### config.mk
export PLATFORM = asap7
export DESIGN_NAME = keystream_serialiser_flat
export DESIGN_NICKNAME = d
export VERILOG_FILES = /design/src/rtl/keystream_serialiser_if.sv /design/src/rtl/keystream_serialiser.sv /design/src/flat_wrapper.sv
export SDC_FILE = /design/constraint.sdc
export NUM_CORES = 1
export LEC_CHECK = 0
export ABC_CLOCK_PERIOD_IN_PS = 310
export BUFFER_PORTS_ARGS = -buffer_cell BUFx2_ASAP7_75t_R
export CAP_MARGIN = 10
export CORE_MARGIN = 3
export CORE_UTILIZATION = 58
export CORNER = BC
export CTS_CLUSTER_SIZE = 10
export DETAILED_ROUTE_END_ITERATION = 12
export PLACE_DENSITY_LB_ADDON = 0.05
export SLEW_MARGIN = 0
export SYNTH_ARGS = -nofsm -noshare
export SYNTH_HDL_FRONTEND = slang
export SYNTH_SLANG_ARGS = --single-unit
### constraint.sdc
# times in ps, capacitances in fF
create_clock -name clk -period 310 [get_ports clk]
set_input_delay 46.5 -clock clk [delete_from_list [all_inputs] [get_ports clk]]
set_output_delay 46.5 -clock clk [all_outputs]
set_load 2 [all_outputs]
### src/rtl/keystream_serialiser_if.sv
// Handshake bundle for keystream_serialiser: block input side and byte-beat output side.
// master = block source plus beat sink; slave = the serialiser.
interface keystream_serialiser_if #(
  parameter int WORD_W    = 32,
  parameter int NUM_WORDS = 16,
  parameter int OUT_BYTES = 1,
  parameter int LEN_W     = 7
);
  logic                        in_valid;
  logic                        in_ready;
  logic [NUM_WORDS*WORD_W-1:0] in_block;
  logic [LEN_W-1:0]            in_len;
  logic                        out_valid;
  logic                        out_ready;
  logic [OUT_BYTES*8-1:0]      out_data;
  logic [OUT_BYTES-1:0]        out_keep;
  logic                        out_last;

  modport master (
    output in_valid, in_block, in_len, out_ready,
    input  in_ready, out_valid, out_data, out_keep, out_last
  );

  modport slave (
    input  in_valid, in_block, in_len, out_ready,
    output in_ready, out_valid, out_data, out_keep, out_last
  );
endinterface

### src/rtl/keystream_serialiser.sv
// keystream_serialiser: streams one ChaCha20 keystream block as RFC 8439-ordered byte beats.
// Define KS_SER_PREFETCH_EN to add a second block slot for zero-bubble back-to-back blocks.
module keystream_serialiser #(
  parameter int WORD_W    = 32,
  parameter int NUM_WORDS = 16,
  parameter int OUT_BYTES = 1,
  parameter int LEN_W     = 7
) (
  input  logic                  clk,
  input  logic                  rst,
  keystream_serialiser_if.slave ks,
  output logic                  busy
);
  localparam int BLK_W  = NUM_WORDS * WORD_W;
  localparam int BLK_B  = BLK_W / 8;
  localparam int BEAT_W = OUT_BYTES * 8;
  localparam int OB_SH  = $clog2(OUT_BYTES);
  localparam int IDX_W  = LEN_W + 4;
  localparam int SH_W   = LEN_W + 7;

  typedef enum logic {S_IDLE = 1'b0, S_SEND = 1'b1} state_t;

  state_t               state_r, state_s;
  logic [BLK_W-1:0]     blk_r, blk_s;
  logic [LEN_W-1:0]     len_r, len_s;
  logic [LEN_W-1:0]     beat_r, beat_s;
  logic [LEN_W-1:0]     in_len_eff_s;
  logic                 in_ready_r, in_ready_s;
  logic                 out_valid_r, out_valid_s;
  logic                 out_last_r, out_last_s;
  logic [BEAT_W-1:0]    out_data_r, out_data_s;
  logic [BEAT_W-1:0]    beat_sh_s;
  logic [OUT_BYTES-1:0] out_keep_r, out_keep_s;
  logic [IDX_W-1:0]     nb_s, lane_idx_s;
  logic [SH_W-1:0]      sh_amt_s;
  logic                 accept_s, fire_s, final_s;
`ifdef KS_SER_PREFETCH_EN
  logic                 pf_full_r, pf_full_s;
  logic [BLK_W-1:0]     pf_blk_r, pf_blk_s;
  logic [LEN_W-1:0]     pf_len_r, pf_len_s;
`endif

  assign accept_s = ks.in_valid && in_ready_r;
  assign fire_s   = out_valid_r && ks.out_ready;
  assign final_s  = fire_s && out_last_r;

  // Length normalisation: zero and oversize lengths both mean a full block
  always_comb begin
    if ((ks.in_len == '0) || (ks.in_len > LEN_W'(BLK_B))) begin
      in_len_eff_s = LEN_W'(BLK_B);
    end else begin
      in_len_eff_s = ks.in_len;
    end
  end

  // Next-state: block capture, beat advance and end-of-block hand-over
  always_comb begin
    state_s = state_r;
    blk_s   = blk_r;
    len_s   = len_r;
    beat_s  = beat_r;
`ifdef KS_SER_PREFETCH_EN
    pf_full_s = pf_full_r;
    pf_blk_s  = pf_blk_r;
    pf_len_s  = pf_len_r;
`endif
    case (state_r)
      S_IDLE: begin
        if (accept_s) begin
          state_s = S_SEND;
          blk_s   = ks.in_block;
          len_s   = in_len_eff_s;
          beat_s  = '0;
        end else begin
          state_s = S_IDLE;
        end
      end
      S_SEND: begin
        if (final_s) begin
          beat_s = '0;
`ifdef KS_SER_PREFETCH_EN
          // A full slot wins; in_ready is low then, so no accept can collide with it
          if (pf_full_r) begin
            blk_s     = pf_blk_r;
            len_s     = pf_len_r;
            pf_full_s = 1'b0;
          end else if (accept_s) begin
            blk_s = ks.in_block;
            len_s = in_len_eff_s;
          end else begin
            state_s = S_IDLE;
          end
`else
          state_s = S_IDLE;
`endif
        end else begin
          beat_s = fire_s ? (beat_r + LEN_W'(1)) : beat_r;
`ifdef KS_SER_PREFETCH_EN
          if (accept_s) begin
            pf_full_s = 1'b1;
            pf_blk_s  = ks.in_block;
            pf_len_s  = in_len_eff_s;
          end else begin
            pf_full_s = pf_full_r;
          end
`endif
        end
      end
      default: begin
        state_s = S_IDLE;
      end
    endcase
  end

  // Output decode of the next state, captured into the output registers
  always_comb begin
    out_valid_s = 1'b0;
    out_last_s  = 1'b0;
    out_data_s  = '0;
    out_keep_s  = '0;
    lane_idx_s  = '0;
    nb_s        = (IDX_W'(len_s) + IDX_W'(OUT_BYTES - 1)) >> OB_SH;
    sh_amt_s    = SH_W'(beat_s) << (OB_SH + 3);
    beat_sh_s   = BEAT_W'(blk_s >> sh_amt_s);
    if (state_s == S_SEND) begin
      out_valid_s = 1'b1;
      out_last_s  = (IDX_W'(beat_s) == (nb_s - IDX_W'(1)));
      for (int k = 0; k < OUT_BYTES; k++) begin
        lane_idx_s = (IDX_W'(beat_s) << OB_SH) + IDX_W'(k);
        if (lane_idx_s < IDX_W'(len_s)) begin
          out_keep_s[k]       = 1'b1;
          out_data_s[8*k +: 8] = beat_sh_s[8*k +: 8];
        end else begin
          out_keep_s[k]       = 1'b0;
          out_data_s[8*k +: 8] = 8'h00;
        end
      end
    end else begin
      out_valid_s = 1'b0;
      out_last_s  = 1'b0;
    end
`ifdef KS_SER_PREFETCH_EN
    in_ready_s = !pf_full_s;
`else
    in_ready_s = (state_s == S_IDLE);
`endif
  end

  // State and output registers; reset discards any held block immediately
  always_ff @(posedge clk or negedge rst) begin
    if (!rst) begin
      state_r     <= S_IDLE;
      blk_r       <= '0;
      len_r       <= '0;
      beat_r      <= '0;
      in_ready_r  <= 1'b0;
      out_valid_r <= 1'b0;
      out_last_r  <= 1'b0;
      out_data_r  <= '0;
      out_keep_r  <= '0;
`ifdef KS_SER_PREFETCH_EN
      pf_full_r   <= 1'b0;
      pf_blk_r    <= '0;
      pf_len_r    <= '0;
`endif
    end else begin
      state_r     <= state_s;
      blk_r       <= blk_s;
      len_r       <= len_s;
      beat_r      <= beat_s;
      in_ready_r  <= in_ready_s;
      out_valid_r <= out_valid_s;
      out_last_r  <= out_last_s;
      out_data_r  <= out_data_s;
      out_keep_r  <= out_keep_s;
`ifdef KS_SER_PREFETCH_EN
      pf_full_r   <= pf_full_s;
      pf_blk_r    <= pf_blk_s;
      pf_len_r    <= pf_len_s;
`endif
    end
  end

  assign ks.in_ready  = in_ready_r;
  assign ks.out_valid = out_valid_r;
  assign ks.out_last  = out_last_r;
  assign ks.out_data  = out_data_r;
  assign ks.out_keep  = out_keep_r;
  assign busy         = (state_r == S_SEND);
endmodule

### src/flat_wrapper.sv
// flat-port wrapper written by rule: the top's interface ports become plain ports
module keystream_serialiser_flat 
#(
  parameter int WORD_W    = 32,
  parameter int NUM_WORDS = 16,
  parameter int OUT_BYTES = 1,
  parameter int LEN_W     = 7
)
  (clk, rst, busy, ks_in_valid, ks_in_block, ks_in_len, ks_out_ready, ks_in_ready, ks_out_valid, ks_out_data, ks_out_keep, ks_out_last);
  keystream_serialiser_if #(.WORD_W(WORD_W), .NUM_WORDS(NUM_WORDS), .OUT_BYTES(OUT_BYTES), .LEN_W(LEN_W)) ks_i ();
  input  logic clk;
  input  logic rst;
  output logic busy;
  input wire logic [$bits(ks_i.in_valid)-1:0] ks_in_valid;
  input wire logic [$bits(ks_i.in_block)-1:0] ks_in_block;
  input wire logic [$bits(ks_i.in_len)-1:0] ks_in_len;
  input wire logic [$bits(ks_i.out_ready)-1:0] ks_out_ready;
  output wire logic [$bits(ks_i.in_ready)-1:0] ks_in_ready;
  output wire logic [$bits(ks_i.out_valid)-1:0] ks_out_valid;
  output wire logic [$bits(ks_i.out_data)-1:0] ks_out_data;
  output wire logic [$bits(ks_i.out_keep)-1:0] ks_out_keep;
  output wire logic [$bits(ks_i.out_last)-1:0] ks_out_last;
  assign ks_i.in_valid = ks_in_valid;
  assign ks_i.in_block = ks_in_block;
  assign ks_i.in_len = ks_in_len;
  assign ks_i.out_ready = ks_out_ready;
  assign ks_in_ready = ks_i.in_ready;
  assign ks_out_valid = ks_i.out_valid;
  assign ks_out_data = ks_i.out_data;
  assign ks_out_keep = ks_i.out_keep;
  assign ks_out_last = ks_i.out_last;
  keystream_serialiser #(.WORD_W(WORD_W), .NUM_WORDS(NUM_WORDS), .OUT_BYTES(OUT_BYTES), .LEN_W(LEN_W)) u_core (.clk(clk), .rst(rst), .ks(ks_i), .busy(busy));
endmodule
Yosys cells after proc, flatten, opt, wreduce, memory -nomap -nowiden
Cells that the tools add are included.
Word-level totals
  register bits after elaboration: 539
  input bits: 523
  output and inout port bits: 13
  word-level logic and storage cells: 40
Operators by class
  $add $sub $neg: 2
  magnitude comparators: 2
  equality and inequality tests: 1
  shift operators: 1
  muxes and demuxes: 18
  bitwise gates (word level): 2
  reduce and logical (&&, ||, !) cells: 5
Operator list (number)
  $mux W512: 2
  $shr A512 B10 Y8: 1
  $mux W7: 6
  $mux W8: 2
  $pmux W7 S2: 1
  $eq A7 B11 Y1: 1
  $sub A7 B1 Y8 const B: 1
  $add A7 B1 Y7 const B: 1
  $gt A7 B7 Y1 const B: 1
  $logic_not A7 Y1: 1
  $lt A7 B7 Y1: 1
  $mux W1: 6
  $logic_and A1 B1 Y1: 3
  $not A1 Y1: 2
  $pmux W1 S2: 1
  $logic_or A1 B1 Y1: 1

Logic depth before layout (Yosys ltp)
Gate-level depths: netlist of run 1.
  word-level depth: 8
  gate-level depth with buffers: 14
  mapped depth without buffers: 10

Worst setup path after synthesis of run 1
OpenSTA, ideal clock, no wires.
  path kind: reg-to-reg
  start: reg u_core.in_ready_r (netlist: u_core.ks.in_ready)
  end: reg u_core.out_data_r[0] (netlist: u_core.ks.out_data[0])
  setup time: 14.7 ps
  arrival: 275.3 ps
  slack: 20.0 ps
  stages on the path, launching flop included: 14
  clock period less this slack: 290.0 ps
  cells stage by stage: DFFASRHQNx1 -> BUFx3 -> OR3x1 -> BUFx3 -> BUFx6f -> BUFx4f -> BUFx3 -> NAND2x1 -> OA211x2 -> AO21x1 -> OAI22x1 -> OR4x1 -> NAND3x1 -> AO22x2
Between the ends
  word-level cells in the longest chain between the ends: 6
  elaborated cells between the ends (all ways): 13
  those cells by class: order compare (1); shift (1); mux (10); reduce/logical (1)
Ends and longest elaborated chain
  from (decl): RTL line keystream_serialiser.sv:28  | logic in_ready_r, in_ready_s;
  from (signal assigned): RTL line keystream_serialiser.sv:171  | in_ready_r <= in_ready_s;
  $logic_and A1 B1 Y1 *: RTL line keystream_serialiser.sv:43  | assign accept_s = ks.in_valid && in_ready_r;
  $mux W7 / $mux W512 (equally long branches): RTL line keystream_serialiser.sv:69  | if (accept_s) begin
  $pmux W7 S2 (tied with other cells): RTL line keystream_serialiser.sv:67  | case (state_r)
  $shr A512 B10 Y8 / $lt A7 B7 Y1 (equally long branches): RTL line keystream_serialiser.sv:124, keystream_serialiser.sv:130
  $mux W8: RTL line keystream_serialiser.sv:130  | if (lane_idx_s < IDX_W'(len_s)) begin
  $mux W8 *: RTL line keystream_serialiser.sv:125  | if (state_s == S_SEND) begin
  net u_core.out_data_s[0]: RTL line keystream_serialiser.sv:31  | logic [BEAT_W-1:0] out_data_r, out_data_s;
  to (signal assigned): RTL line keystream_serialiser.sv:174  | out_data_r <= out_data_s;
  to (decl): RTL line keystream_serialiser.sv:31
The timed path passes the listed nets; every way through them passes the cells marked *.

Worst setup path after layout of run 1
  start: reg u_core.out_valid_r (netlist: u_core.ks.out_valid)
  end: reg u_core.out_data_r[7] (netlist: u_core.ks.out_data[7])
Between the ends
  word-level cells in the longest chain between the ends: 7
  elaborated cells between the ends (all ways): 11
  those cells by class: order compare (1); shift (1); mux (7); reduce/logical (2)
Ends and longest elaborated chain
  from (decl): RTL line keystream_serialiser.sv:29  | logic out_valid_r, out_valid_s;
  from (signal assigned): RTL line keystream_serialiser.sv:172  | out_valid_r <= out_valid_s;
  $logic_and A1 B1 Y1 *: RTL line keystream_serialiser.sv:44  | assign fire_s = out_valid_r && ks.out_ready;
  $mux W7 / $logic_and A1 B1 Y1 (equally long branches): RTL line keystream_serialiser.sv:97, keystream_serialiser.sv:45
  $mux W7: RTL line keystream_serialiser.sv:79  | if (final_s) begin
  $pmux W7 S2: RTL line keystream_serialiser.sv:67
  $shr A512 B10 Y8 / $lt A7 B7 Y1 (equally long branches): RTL line keystream_serialiser.sv:124, keystream_serialiser.sv:130
  $mux W8: RTL line keystream_serialiser.sv:130
  $mux W8 *: RTL line keystream_serialiser.sv:125
  net u_core.out_data_s[7]: RTL line keystream_serialiser.sv:31
Marks and branches as above.

==> impl_results.md, run 1 <==
* Outcome: complete, but fails checks
* Violated checks: setup timing
* Crit path launch type: flip-flop
* Average size of a mapped cell at 0.153 µm²
* Initial Util at 58.8%
* Worst min-delay path class: primary input to flip-flop
* Clock Skews at 8.01 ps
* Power Total at 17.9 mW
* Synth warn at 1
* Pwr dens at between 20000 and 30000 nW/µm²
* Post-synthesis cell area at about 430 µm²
* Clock Sinks at 538
* Design Area, Final at 603 µm²
* Drt first pass iters at 5
* Worst-path clk slew at around 9 ps
* Placer Congestion at 0.634
* Fraction of layout cells with a size suffix above 1 at 58.1%
* Largest cells by area after synthesis: DFFASRHQNx1 48%, OA21x2 13%, NAND2x1 10%
* CTS Buf Count at 59
* RSZ-0062 raised after global routing: true
* Tcrit/Tclk final at 107%
* Hpwl dp at around 10000 µm
* Count leader, synth: OA21x2
* Worst skew pair latency at between 70 and 80 ps
* H-tree depth at 2
* # port buffers at 535
* WHS at 3.97 ps
* Worst r2r src: u_core.ks.out_valid$_DFF_PN0_
* Die Area at 1090 µm²
* Via density at about 8
* WHS Path Cells at 3
* Avg WL per Cell at 3.08 µm
* Final worst slack at -20.7 ps
* Final #Nets at 5469
* Crit path capture type: flip-flop
* Pin count of the biggest net entering global routing at 75
* Vias in the first global route at 35200
* Post-DP Area at 501 µm²
* Post-DRT Antenna Nets at 0
* Reg-to-Reg End: u_core.ks.out_data[7]$_DFF_PN0_
* DRC at 0
* Core Box Area at 723 µm²
* Detailed Route Iter0 Violations at 1182
* Hold Path Origin: ks_in_block[337]
* Cells after DPL at 4091
* CTS tree: done
* Cell taking the most area after synthesis: DFFASRHQNx1
* Rel. slew slack at 9.90%
* Final Hold Vio Count at 0
* Ant diodes at 0
* Hold endpoint: u_core.blk_r[337]$_DFF_PN0_
* Number of distinct library cells after synthesis at 49
* WP data arrival at 405 ps
* Final min period at 331 ps
* Fmax at 3.02 GHz
* Seq/Total Area, Yosys at 48.0%
* Critical path required time at 384 ps
* Max Cap Viol at 0
* GRT overflow at 0
* Final WL at 16000 µm
* Via count at between 40000 and 50000
* R2R cell count at 10
* Std-Cell Rows at a little under 100
* Critical setup path kind: flip-flop to flip-flop
* Synth Register Bits at 538
* Syn-to-layout area delta at 41.8%
* Fraction of registers with async set/reset at 100%
* Clk Tree Root Cell: BUFx8
* Most common flop cell mapped by yosys: DFFASRHQNx1
* Number of setup violations in the final report at 8
* Commonest cells in the netlist: 558 x OA21x2, 538 x DFFASRHQNx1, 493 x NAND2x1
* Tightest Pin Transition at 288 ps
* Synth top area share at 48.0%
* Final Max Slew Viols at 0
* Num ports at 536
* Die width at 33.1 µm
* GRT Overall Usage at between 10% and 20%
* CTS max path bufs at 3
* Die Y at ~33 µm
* Finished Layout Cells at between 5000 and 6000
* Crit path max fanout at 30
* Leakage at 348 nW
* Reg2Reg Setup Slack at -21 ps
* Max IR drop VDD at approximately 15 mV
* Post-Syn Instances at 2784
* Global-route wire length before repair at 21500 µm
[cells by family after synthesis]
family	Yosys count	synth area share, %
AND/OR/NAND/NOR	849	17.9
other	1	0.0103
buffers and inverters	302	5.25
AO/OA/AOI/OAI	1087	28.6
adder cells (fa/ha/maj)	2	0.0617
XOR/XNOR	5	0.189
flip-flops	538	48.0
[how the worst max path moves through the flow]
stage	startpoint	endpoint	slack [ps]	depth (start not counted)
6_report	u_core.ks.out_valid$_DFF_PN0_	u_core.ks.out_data[7]$_DFF_PN0_	-21	10
5_1_grt	u_core.ks.out_valid$_DFF_PN0_	u_core.ks.out_data[0]$_DFF_PN0_	-22	10
4_1_cts	u_core.beat_r[0]$_DFF_PN0_	u_core.ks.out_data[3]$_DFF_PN0_	-9	11
3_5_place_dp	u_core.ks.in_ready$_DFF_PN0_	u_core.ks.out_data[2]$_DFF_PN0_	-10	11
2_1_floorplan	u_core.ks.in_ready$_DFF_PN0_	u_core.ks.out_data[0]$_DFF_PN0_	20	13
3_3_place_gp	ks_in_valid	u_core.ks.out_data[2]$_DFF_PN0_	-8	11
[flip-flops by register name (all words and copies together), names as in the netlist]
| register | flops |
|---|---|
| u_core.beat_r | 7 |
| u_core.blk_r | 512 |
| u_core.ks.in_ready | 1 |
| u_core.ks.out_data | 8 |
| u_core.ks.out_keep | 1 |
| u_core.ks.out_last | 1 |
| u_core.ks.out_valid | 1 |
| u_core.len_r | 7 |
[per-layer routing]
metal | up-vias | global-route usage (%) | part of all wire, % | routed length, µm
M4 | 744 | 7.41 | 18 | 2870
M3 | 4794 | 30.9 | 48 | 7650
M2 | 21700 | 31.5 | 27 | 4240
M1 | 13600 | - | - | -
M5 | 14 | 7.19 | 7.6 | 1220
M7 | - | 0.0907 | 0 | 0
M6 | 2 | 0 | 0.025 | 4
[area by class of cell]
cell class / instances / area, µm²
sequential: 538 / 204
tap: 248 / 7.23
timing repair inverter: 1 / 0.102
inverter: 64 / 3.02
clock buffer: 62 / 19.0
fill: 2836 / 120
multi-input combinational: 1945 / 200
tie: 538 / 23.5
timing repair buffer: 1799 / 146
[power by group]
part	internal [mW]	leakage (nW)	switching, mW
clock network	1.75	19.2	1.07
registers	4.62	66.7	0.657
logic	5.47	262	4.38
total	11.8	348	6.11
[metrics by stage]
stage | setup TNS (ps) | util [%] | setup slack [ps]
floorplan | 0 | - | 20.0
detailed placement | -46.8 | 69.3 | -10.4
global route | -152 | 83.4 | -21.5
CTS | -52.7 | 80.7 | -8.90
finish | -121 | 83.4 | -20.7
global placement | -35.0 | 69.3 | -8.00
[worst max-delay path: stages (launching register included)]
cell         delay, ps
DFFASRHQNx1         50
INVx2               19
OR3x4               45
BUFx4f              24
BUFx6f              21
OA21x2              28
AND2x2              16
OA33x2              31
AND4x1              19
OR4x1               28
AO22x2              21
[cell usage in the layout, fill, tap and decap left out, types with 5 or more instances in the layout]
| cell type | n |
|---|---|
| DFFASRHQNx1 | 538 |
| BUFx2 | 1532 |
| BUFx16f | 56 |
| OA21x2 | 558 |
| NAND2x1 | 491 |
| NOR2x1 | 27 |
| OA22x2 | 25 |
| BUFx6f | 81 |
| AO211x2 | 10 |
| INVx1 | 56 |
| INVx2 | 6 |
| BUFx4f | 10 |
| AND3x1 | 27 |
| AOI211x1 | 16 |
| OR3x1 | 84 |
| OA31x2 | 10 |
| BUFx12f | 33 |
| AO22x2 | 9 |
| TIEHIx1 | 538 |
| AND2x4 | 5 |
| AO22x1 | 16 |
| OA33x2 | 11 |
| AO32x1 | 9 |
| AND4x1 | 14 |
| BUFx4 | 5 |
| AOI21x1 | 48 |
| OR4x1 | 55 |
| AND2x2 | 114 |
| BUFx8 | 7 |
| OAI21x1 | 20 |
| AO31x2 | 8 |
| BUFx3 | 133 |
| AO21x1 | 107 |
| OR2x2 | 9 |
| AO221x1 | 9 |
| OA211x2 | 224 |
[what timing repair did]
item | CTS | global route
resized for setup | 28 | 65
hold endpoints to repair | 573 | 88
hold buffers | 833 | 163
pin swaps | 9 | 20
setup buffers | 5 | 22
gates cloned | 5 | 14
setup endpoints to repair | 8 | 8
Power figures use the tool's default switching activity.
==> run 2: changes to the inputs <==
--- a/config.mk
+++ b/config.mk
@@ -8,8 +8,10 @@
 export ABC_CLOCK_PERIOD_IN_PS = 310
 export BUFFER_PORTS_ARGS = -buffer_cell BUFx2_ASAP7_75t_R
 export CAP_MARGIN = 10
+export CELL_PAD_IN_SITES_DETAIL_PLACEMENT = 0
+export CELL_PAD_IN_SITES_GLOBAL_PLACEMENT = 1
 export CORE_MARGIN = 3
-export CORE_UTILIZATION = 58
+export CORE_UTILIZATION = 47
 export CORNER = BC
 export CTS_CLUSTER_SIZE = 10
 export DETAILED_ROUTE_END_ITERATION = 12
==> impl_results.md, run 2 (synthesis gave the netlist of run 1 again) <==
* Footprint of the multi-input gates at between 150 and 200 µm²
* Final Hold Vio Count at 0
* Max FFs per register at 512
* Die Y at 36.1 µm
* Leakage at 356 nW
* Tcrit/Tclk final at 104%
* # fillers at between 4000 and 5000
* Ant diodes at 0
* Fraction of layout cells with a size suffix above 1 at 59.3%
* H-tree depth at 2
* Clock Skews at 11.5 ps
* Detailed Route Iter0 Violations at 879
* CTS tree: done
* Clock Sinks at 538
* Die width at around 36 µm
* Register area at 204 µm²
* RSZ-0062 raised after global routing: true
* Vias in the first global route at around 34000
* Crit path capture type: flip-flop
* Global-route wire length before repair at 21300 µm
* Hpwl dp at 10900 µm
* DRC at 0
* Design Area, Final at 615 µm²
* Most frequent cells in the layout: 1640 x BUFx2, 558 x OA21x2, 538 x DFFASRHQNx1, 538 x TIEHIx1, 490 x NAND2x1
* Via density at 7.38
* Syn-to-layout area delta at 44.6%
* Die Area at 1300 µm²
* Final Max Slew Viols at 0
* Worst-path clk slew at 9 ps
* CTS max path bufs at 3
* Avg WL per Cell at 2.93 µm
* Util after Layout at 68.9%
* Crit path launch type: flip-flop
* Post-DP Area at 504 µm²
* Setup TNS at -97.2 ps
* Rel. slew slack at 40.3%
* GRT overflow at 0
* Core Box Area at 892 µm²
* Post-DRT Antenna Nets at 0
* Dpl ws at -21.6 ps
* Most common cell after layout, fill and taps aside: BUFx2
* Critical path required time at 381 ps
* Final #Nets at roughly 5600
* Crit path max fanout at 13
* Power Total at 18.5 mW
* Num ports at about 540
* Critical setup path kind: flip-flop to flip-flop
* Max Cap Viol at 0
* Final min period at about 320 ps
* Via count at 39500
* Outcome: complete, but fails checks
* Std-Cell Rows at 110
* Final WL at 15700 µm
* Worst min-delay path class: primary input to flip-flop
* Drt first pass iters at 4
* # port buffers at 535
* GRT Overall Usage at 13.1%
* Fmax at 3.09 GHz
* Final worst slack at -13.2 ps
* Number of setup violations in the final report at 8
* CTS Buf Count at 59
* Violated checks: setup timing
* Worst skew pair latency at 83 ps
* Pwr dens at 30000 nW/µm²
* Initial Util at 47.7%
* Pin count of the biggest net entering global routing at 69
* WP data arrival at around 400 ps
* Tightest Pin Transition at about 190 ps
* Placer Congestion at 0.612
* Clk Tree Root Cell: BUFx8
* Biggest register: u_core.blk_r
* Max IR drop VDD at 10.6 mV
## run 2: cell types whose count changed in the layout (fill, tap and decap cells not counted), sizes merged
cell / change
OR3: -1
AND2: -1
BUF: +138
## run 2: layout make-up
class / instances / area share [%]
Inverter: 64 / 0.505
Timing Repair inverter: 1 / 0.0142
Timing Repair Buffer: 1937 / 25.6
Multi-Input combinational cell: 1943 / 32.5
Tie cell: 538 / 3.83
Tap cell: 276 / 1.31
Sequential cell: 538 / 33.2
Clock buffer: 62 / 3.09
## run 2: power breakdown
part | internal (mW) | switching, mW | total [mW]
logic | 5.87 | 4.53 | 10.4
registers | 4.62 | 0.618 | 5.24
clock network | 1.75 | 1.07 | 2.83
## run 2: what timing repair did
action                     in CTS  in global routing
setup endpoints to repair       8                  9
hold endpoints to repair      550                140
gates cloned                    7                 12
hold buffers                  846                260
pin swaps                      17                 30
setup buffers                  18                 19
resized for setup              40                 52
## run 2: critical path, stage by stage (launching register included)
cell         delay [ps]
DFFASRHQNx1          51
NAND3x1              20
AO21x2               19
AND2x6               20
INVx8                15
BUFx12f              17
BUFx12f              13
OA211x2              30
OR3x1                22
OA21x2               17
AO22x1               19
OR4x1                28
AO22x2               20
## run 2: through the flow
stage,cells,hold slack [ps]
detailed placement,4136,40.8
CTS,5068,-19.8
global placement,4136,40.4
floorplan,3321,29.6
global route,5359,0.0159
finish,5359,3.96
## run 2: path summary, 6_finish.rpt
| kind | slack [ps] | startpoint | depth (start not counted) | to |
|---|---|---|---|---|
| worst max-delay path | -13 | u_core.beat_r[0]$_DFF_PN0_ | 12 | u_core.ks.out_data[4]$_DFF_PN0_ |
| worst min-delay path | 4 | ks_in_block[432] | 3 | u_core.blk_r[432]$_DFF_PN0_ |
| worst max register to register | -13 | u_core.beat_r[0]$_DFF_PN0_ | 12 | u_core.ks.out_data[4]$_DFF_PN0_ |
| worst min register to register | 41 | u_core.blk_r[122]$_DFF_PN0_ | 1 | u_core.blk_r[122]$_DFF_PN0_ |
| max in group asynchronous | 223 | rst | 3 | u_core.blk_r[7]$_DFF_PN0_ |
| min in group asynchronous | 5 | rst | 3 | u_core.blk_r[132]$_DFF_PN0_ |
## run 2: layer usage
metal	vias to the layer above	wire, µm	global-route usage (%)
M1	13900	-	-
M2	21800	4830	27.2
M3	3374	7440	25.6
M4	514	2370	6.30
M5	4	1060	5.59
M6	4	0	0
M7	-	8	0
==> run 3: changes to the inputs <==
--- a/config.mk
+++ b/config.mk
@@ -5,16 +5,17 @@
 export SDC_FILE = /design/constraint.sdc
 export NUM_CORES = 1
 export LEC_CHECK = 0
-export ABC_CLOCK_PERIOD_IN_PS = 310
+export ABC_CLOCK_PERIOD_IN_PS = 410
 export BUFFER_PORTS_ARGS = -buffer_cell BUFx2_ASAP7_75t_R
 export CAP_MARGIN = 10
 export CELL_PAD_IN_SITES_DETAIL_PLACEMENT = 0
 export CELL_PAD_IN_SITES_GLOBAL_PLACEMENT = 1
 export CORE_MARGIN = 3
-export CORE_UTILIZATION = 47
+export CORE_UTILIZATION = 50
 export CORNER = BC
 export CTS_CLUSTER_SIZE = 10
 export DETAILED_ROUTE_END_ITERATION = 12
+export GPL_TIMING_DRIVEN = 0
 export PLACE_DENSITY_LB_ADDON = 0.05
 export SLEW_MARGIN = 0
 export SYNTH_ARGS = -nofsm -noshare
==> constraint.sdc (replaced) <==
# times in ps, capacitances in fF
create_clock -name clk -period 410 [get_ports clk]
set_input_delay 61.5 -clock clk [delete_from_list [all_inputs] [get_ports clk]]
set_output_delay 61.5 -clock clk [all_outputs]
set_load 2 [all_outputs]
==> impl_results.md, run 3 (synthesis gave the netlist of run 1 again) <==
* Drt first pass iters at 5
* Vias in the first global route at between 30000 and 40000
* Via count at 38700
* Via density at approximately 8.2
* M3 WL at 7750 µm
* Die Y at 35.2 µm
* Crit path max fanout at 10
* Detailed Route Iter0 Violations at between 800 and 900
* M2 Resource Use GR at about a third
* Placer Congestion at approximately 0.65
* Rel. slew slack at 5.28%
* Gr busiest metal: M2
* Std-Cell Rows at 107
* Worst min-delay path class: primary input to flip-flop
* Postcts setup bufs at 0
* Avg WL per Cell at between 3 and 4 µm
* GRT overflow at 0
* Final worst slack at 50.0 ps
* M2 wire length at approximately 5100 µm
* CTS max path bufs at 3
* GRT Overall Usage at 16.0%
* Top delay family on crit path: simple AND/OR/NAND/NOR gates
* Leakage at 298 nW
* Die Area at 1240 µm²
* Critical setup path kind: flip-flop to flip-flop
* Fraction of layout cells with a size suffix above 1 at 53.1%
* Crit path capture type: flip-flop
* WP data arrival at 423 ps
* Resized Gates After CTS at 0
* Worst skew pair latency at 83 ps
* Worst path cell trace: NAND3x1 -> AO21x2 -> AND2x4 -> BUFx3 -> BUFx2 -> BUFx2 -> AND2x2 -> AOI21x1 -> AO21x1 -> OR4x1 -> NAND3x1 -> AO22x2
* Hpwl dp at 13300 µm
* Most common cell after layout, fill and taps aside: BUFx2
* Fmax at 2.78 GHz
* Worst Path Buf+Inv at 3
* Clk Tree Root Cell: BUFx8
* Worst-path clk slew at 10 ps
* Tightest Pin Transition at 303 ps
* Ant diodes at 0
* # port buffers at around 530
* Pwr dens at roughly 24000 nW/µm²
* Largest stage delay, worst path at approximately 56 ps
* M3 global-route usage at 30.4%
* # fillers at 4418
* Number of setup violations in the final report at 0
* H-tree depth at 2
* Most frequent cells in the layout: 1196 x BUFx2, 558 x OA21x2, 538 x DFFASRHQNx1, 538 x TIEHIx1, 493 x NAND2x1
* Final WL at ~17000 µm
* Biggest register: u_core.blk_r
* Initial Util at between 50% and 60%
* Max FFs per register at 512
* Core Box Area at between 800 and 900 µm²
* Die width at 35.2 µm
* Pin count of the biggest net entering global routing at roughly 110
* Slowest CP cell: DFFASRHQNx1
* Setup TNS at 0 ps
* DRC at 0
* Num ports at 536
* Final Max Slew Viols at 0
* RSZ-0062 raised after global routing: false
* Syn-to-layout area delta at 30.1%
* Design Area, Final at around 550 µm²
* Dpl ws at 37.3 ps
* Clock Sinks at 538
* WL M4 at between 2000 and 3000 µm
* Crit path launch type: flip-flop
* Outcome: finished clean
* Max IR drop VDD at 8.62 mV
* Tcrit/Tclk final at 87.8%
* M4 GRT Util at 7.71%
* Post-DP Area at just under 500 µm²
* Post-DRT Antenna Nets at 0
* Final #Nets at 4953
* Final Hold Vio Count at 0
* CTS Buf Count at just under 60
* CTS tree: done
* Final min period at approximately 360 ps
* Clock Skews at roughly 12 ps
* Util after Layout at between 60% and 70%
* Max Cap Viol at 0
* Global-route wire length before repair at 23300 µm
* Critical path required time at 473 ps
* CTS Hold Bufs at around 500
## run 3: cell type report
cell class | count | area (µm²) | share of cell area, %
timing repair buffer | 1048 | 78.1 | 14.1
tie | 538 | 23.5 | 4.25
multi-input combinational | 1943 | 199 | 36.0
inverter | 64 | 2.93 | 0.530
clock inverter | 1 | 0.146 | 0.0264
clock buffer | 60 | 18.4 | 3.32
sequential | 538 | 204 | 36.9
buffer | 238 | 19.4 | 3.50
tap | 268 | 7.81 | 1.41
## run 3: metrics by stage
step           total power [mW]  instances  hold slack, ps
3_3_place_gp               10.7       4123            40.6
4_1_cts                    12.9       4686          0.0128
3_5_place_dp               10.7       4128            41.1
5_1_grt                    13.3       4698            1.69
6_report                   13.1       4698            4.46
2_1_floorplan              9.50       3321            39.7
## run 3: path summary, 6_finish.rpt
| path | start | to | slack (ps) | cells after the start |
|---|---|---|---|---|
| worst max-delay path | u_core.ks.out_last$_DFF_PN0_ | u_core.ks.out_data[0]$_DFF_PN0_ | 50 | 12 |
| worst min-delay path | ks_in_block[30] | u_core.blk_r[30]$_DFF_PN0_ | 4 | 2 |
| worst max register to register | u_core.ks.out_last$_DFF_PN0_ | u_core.ks.out_data[0]$_DFF_PN0_ | 50 | 12 |
| worst min register to register | u_core.blk_r[121]$_DFF_PN0_ | u_core.blk_r[121]$_DFF_PN0_ | 41 | 1 |
| max in group asynchronous | rst | u_core.blk_r[389]$_DFF_PN0_ | 203 | 5 |
| min in group asynchronous | rst | u_core.blk_r[80]$_DFF_PN0_ | 16 | 3 |
## run 3: where the power goes
group	internal, mW	total (mW)	switching [mW]
Combinational	3.72	7.03	3.30
Clock	1.28	2.10	0.814
Sequential	3.50	3.96	0.460
Total	8.50	13.1	4.58
## run 3: layer usage
metal  up-vias  part of all wire (%)
M7           -                     0
M3        4168                    45
M5          14                   8.3
M1       12600                     -
M6           0                  0.13
M2       21300                    30
M4         646                    17
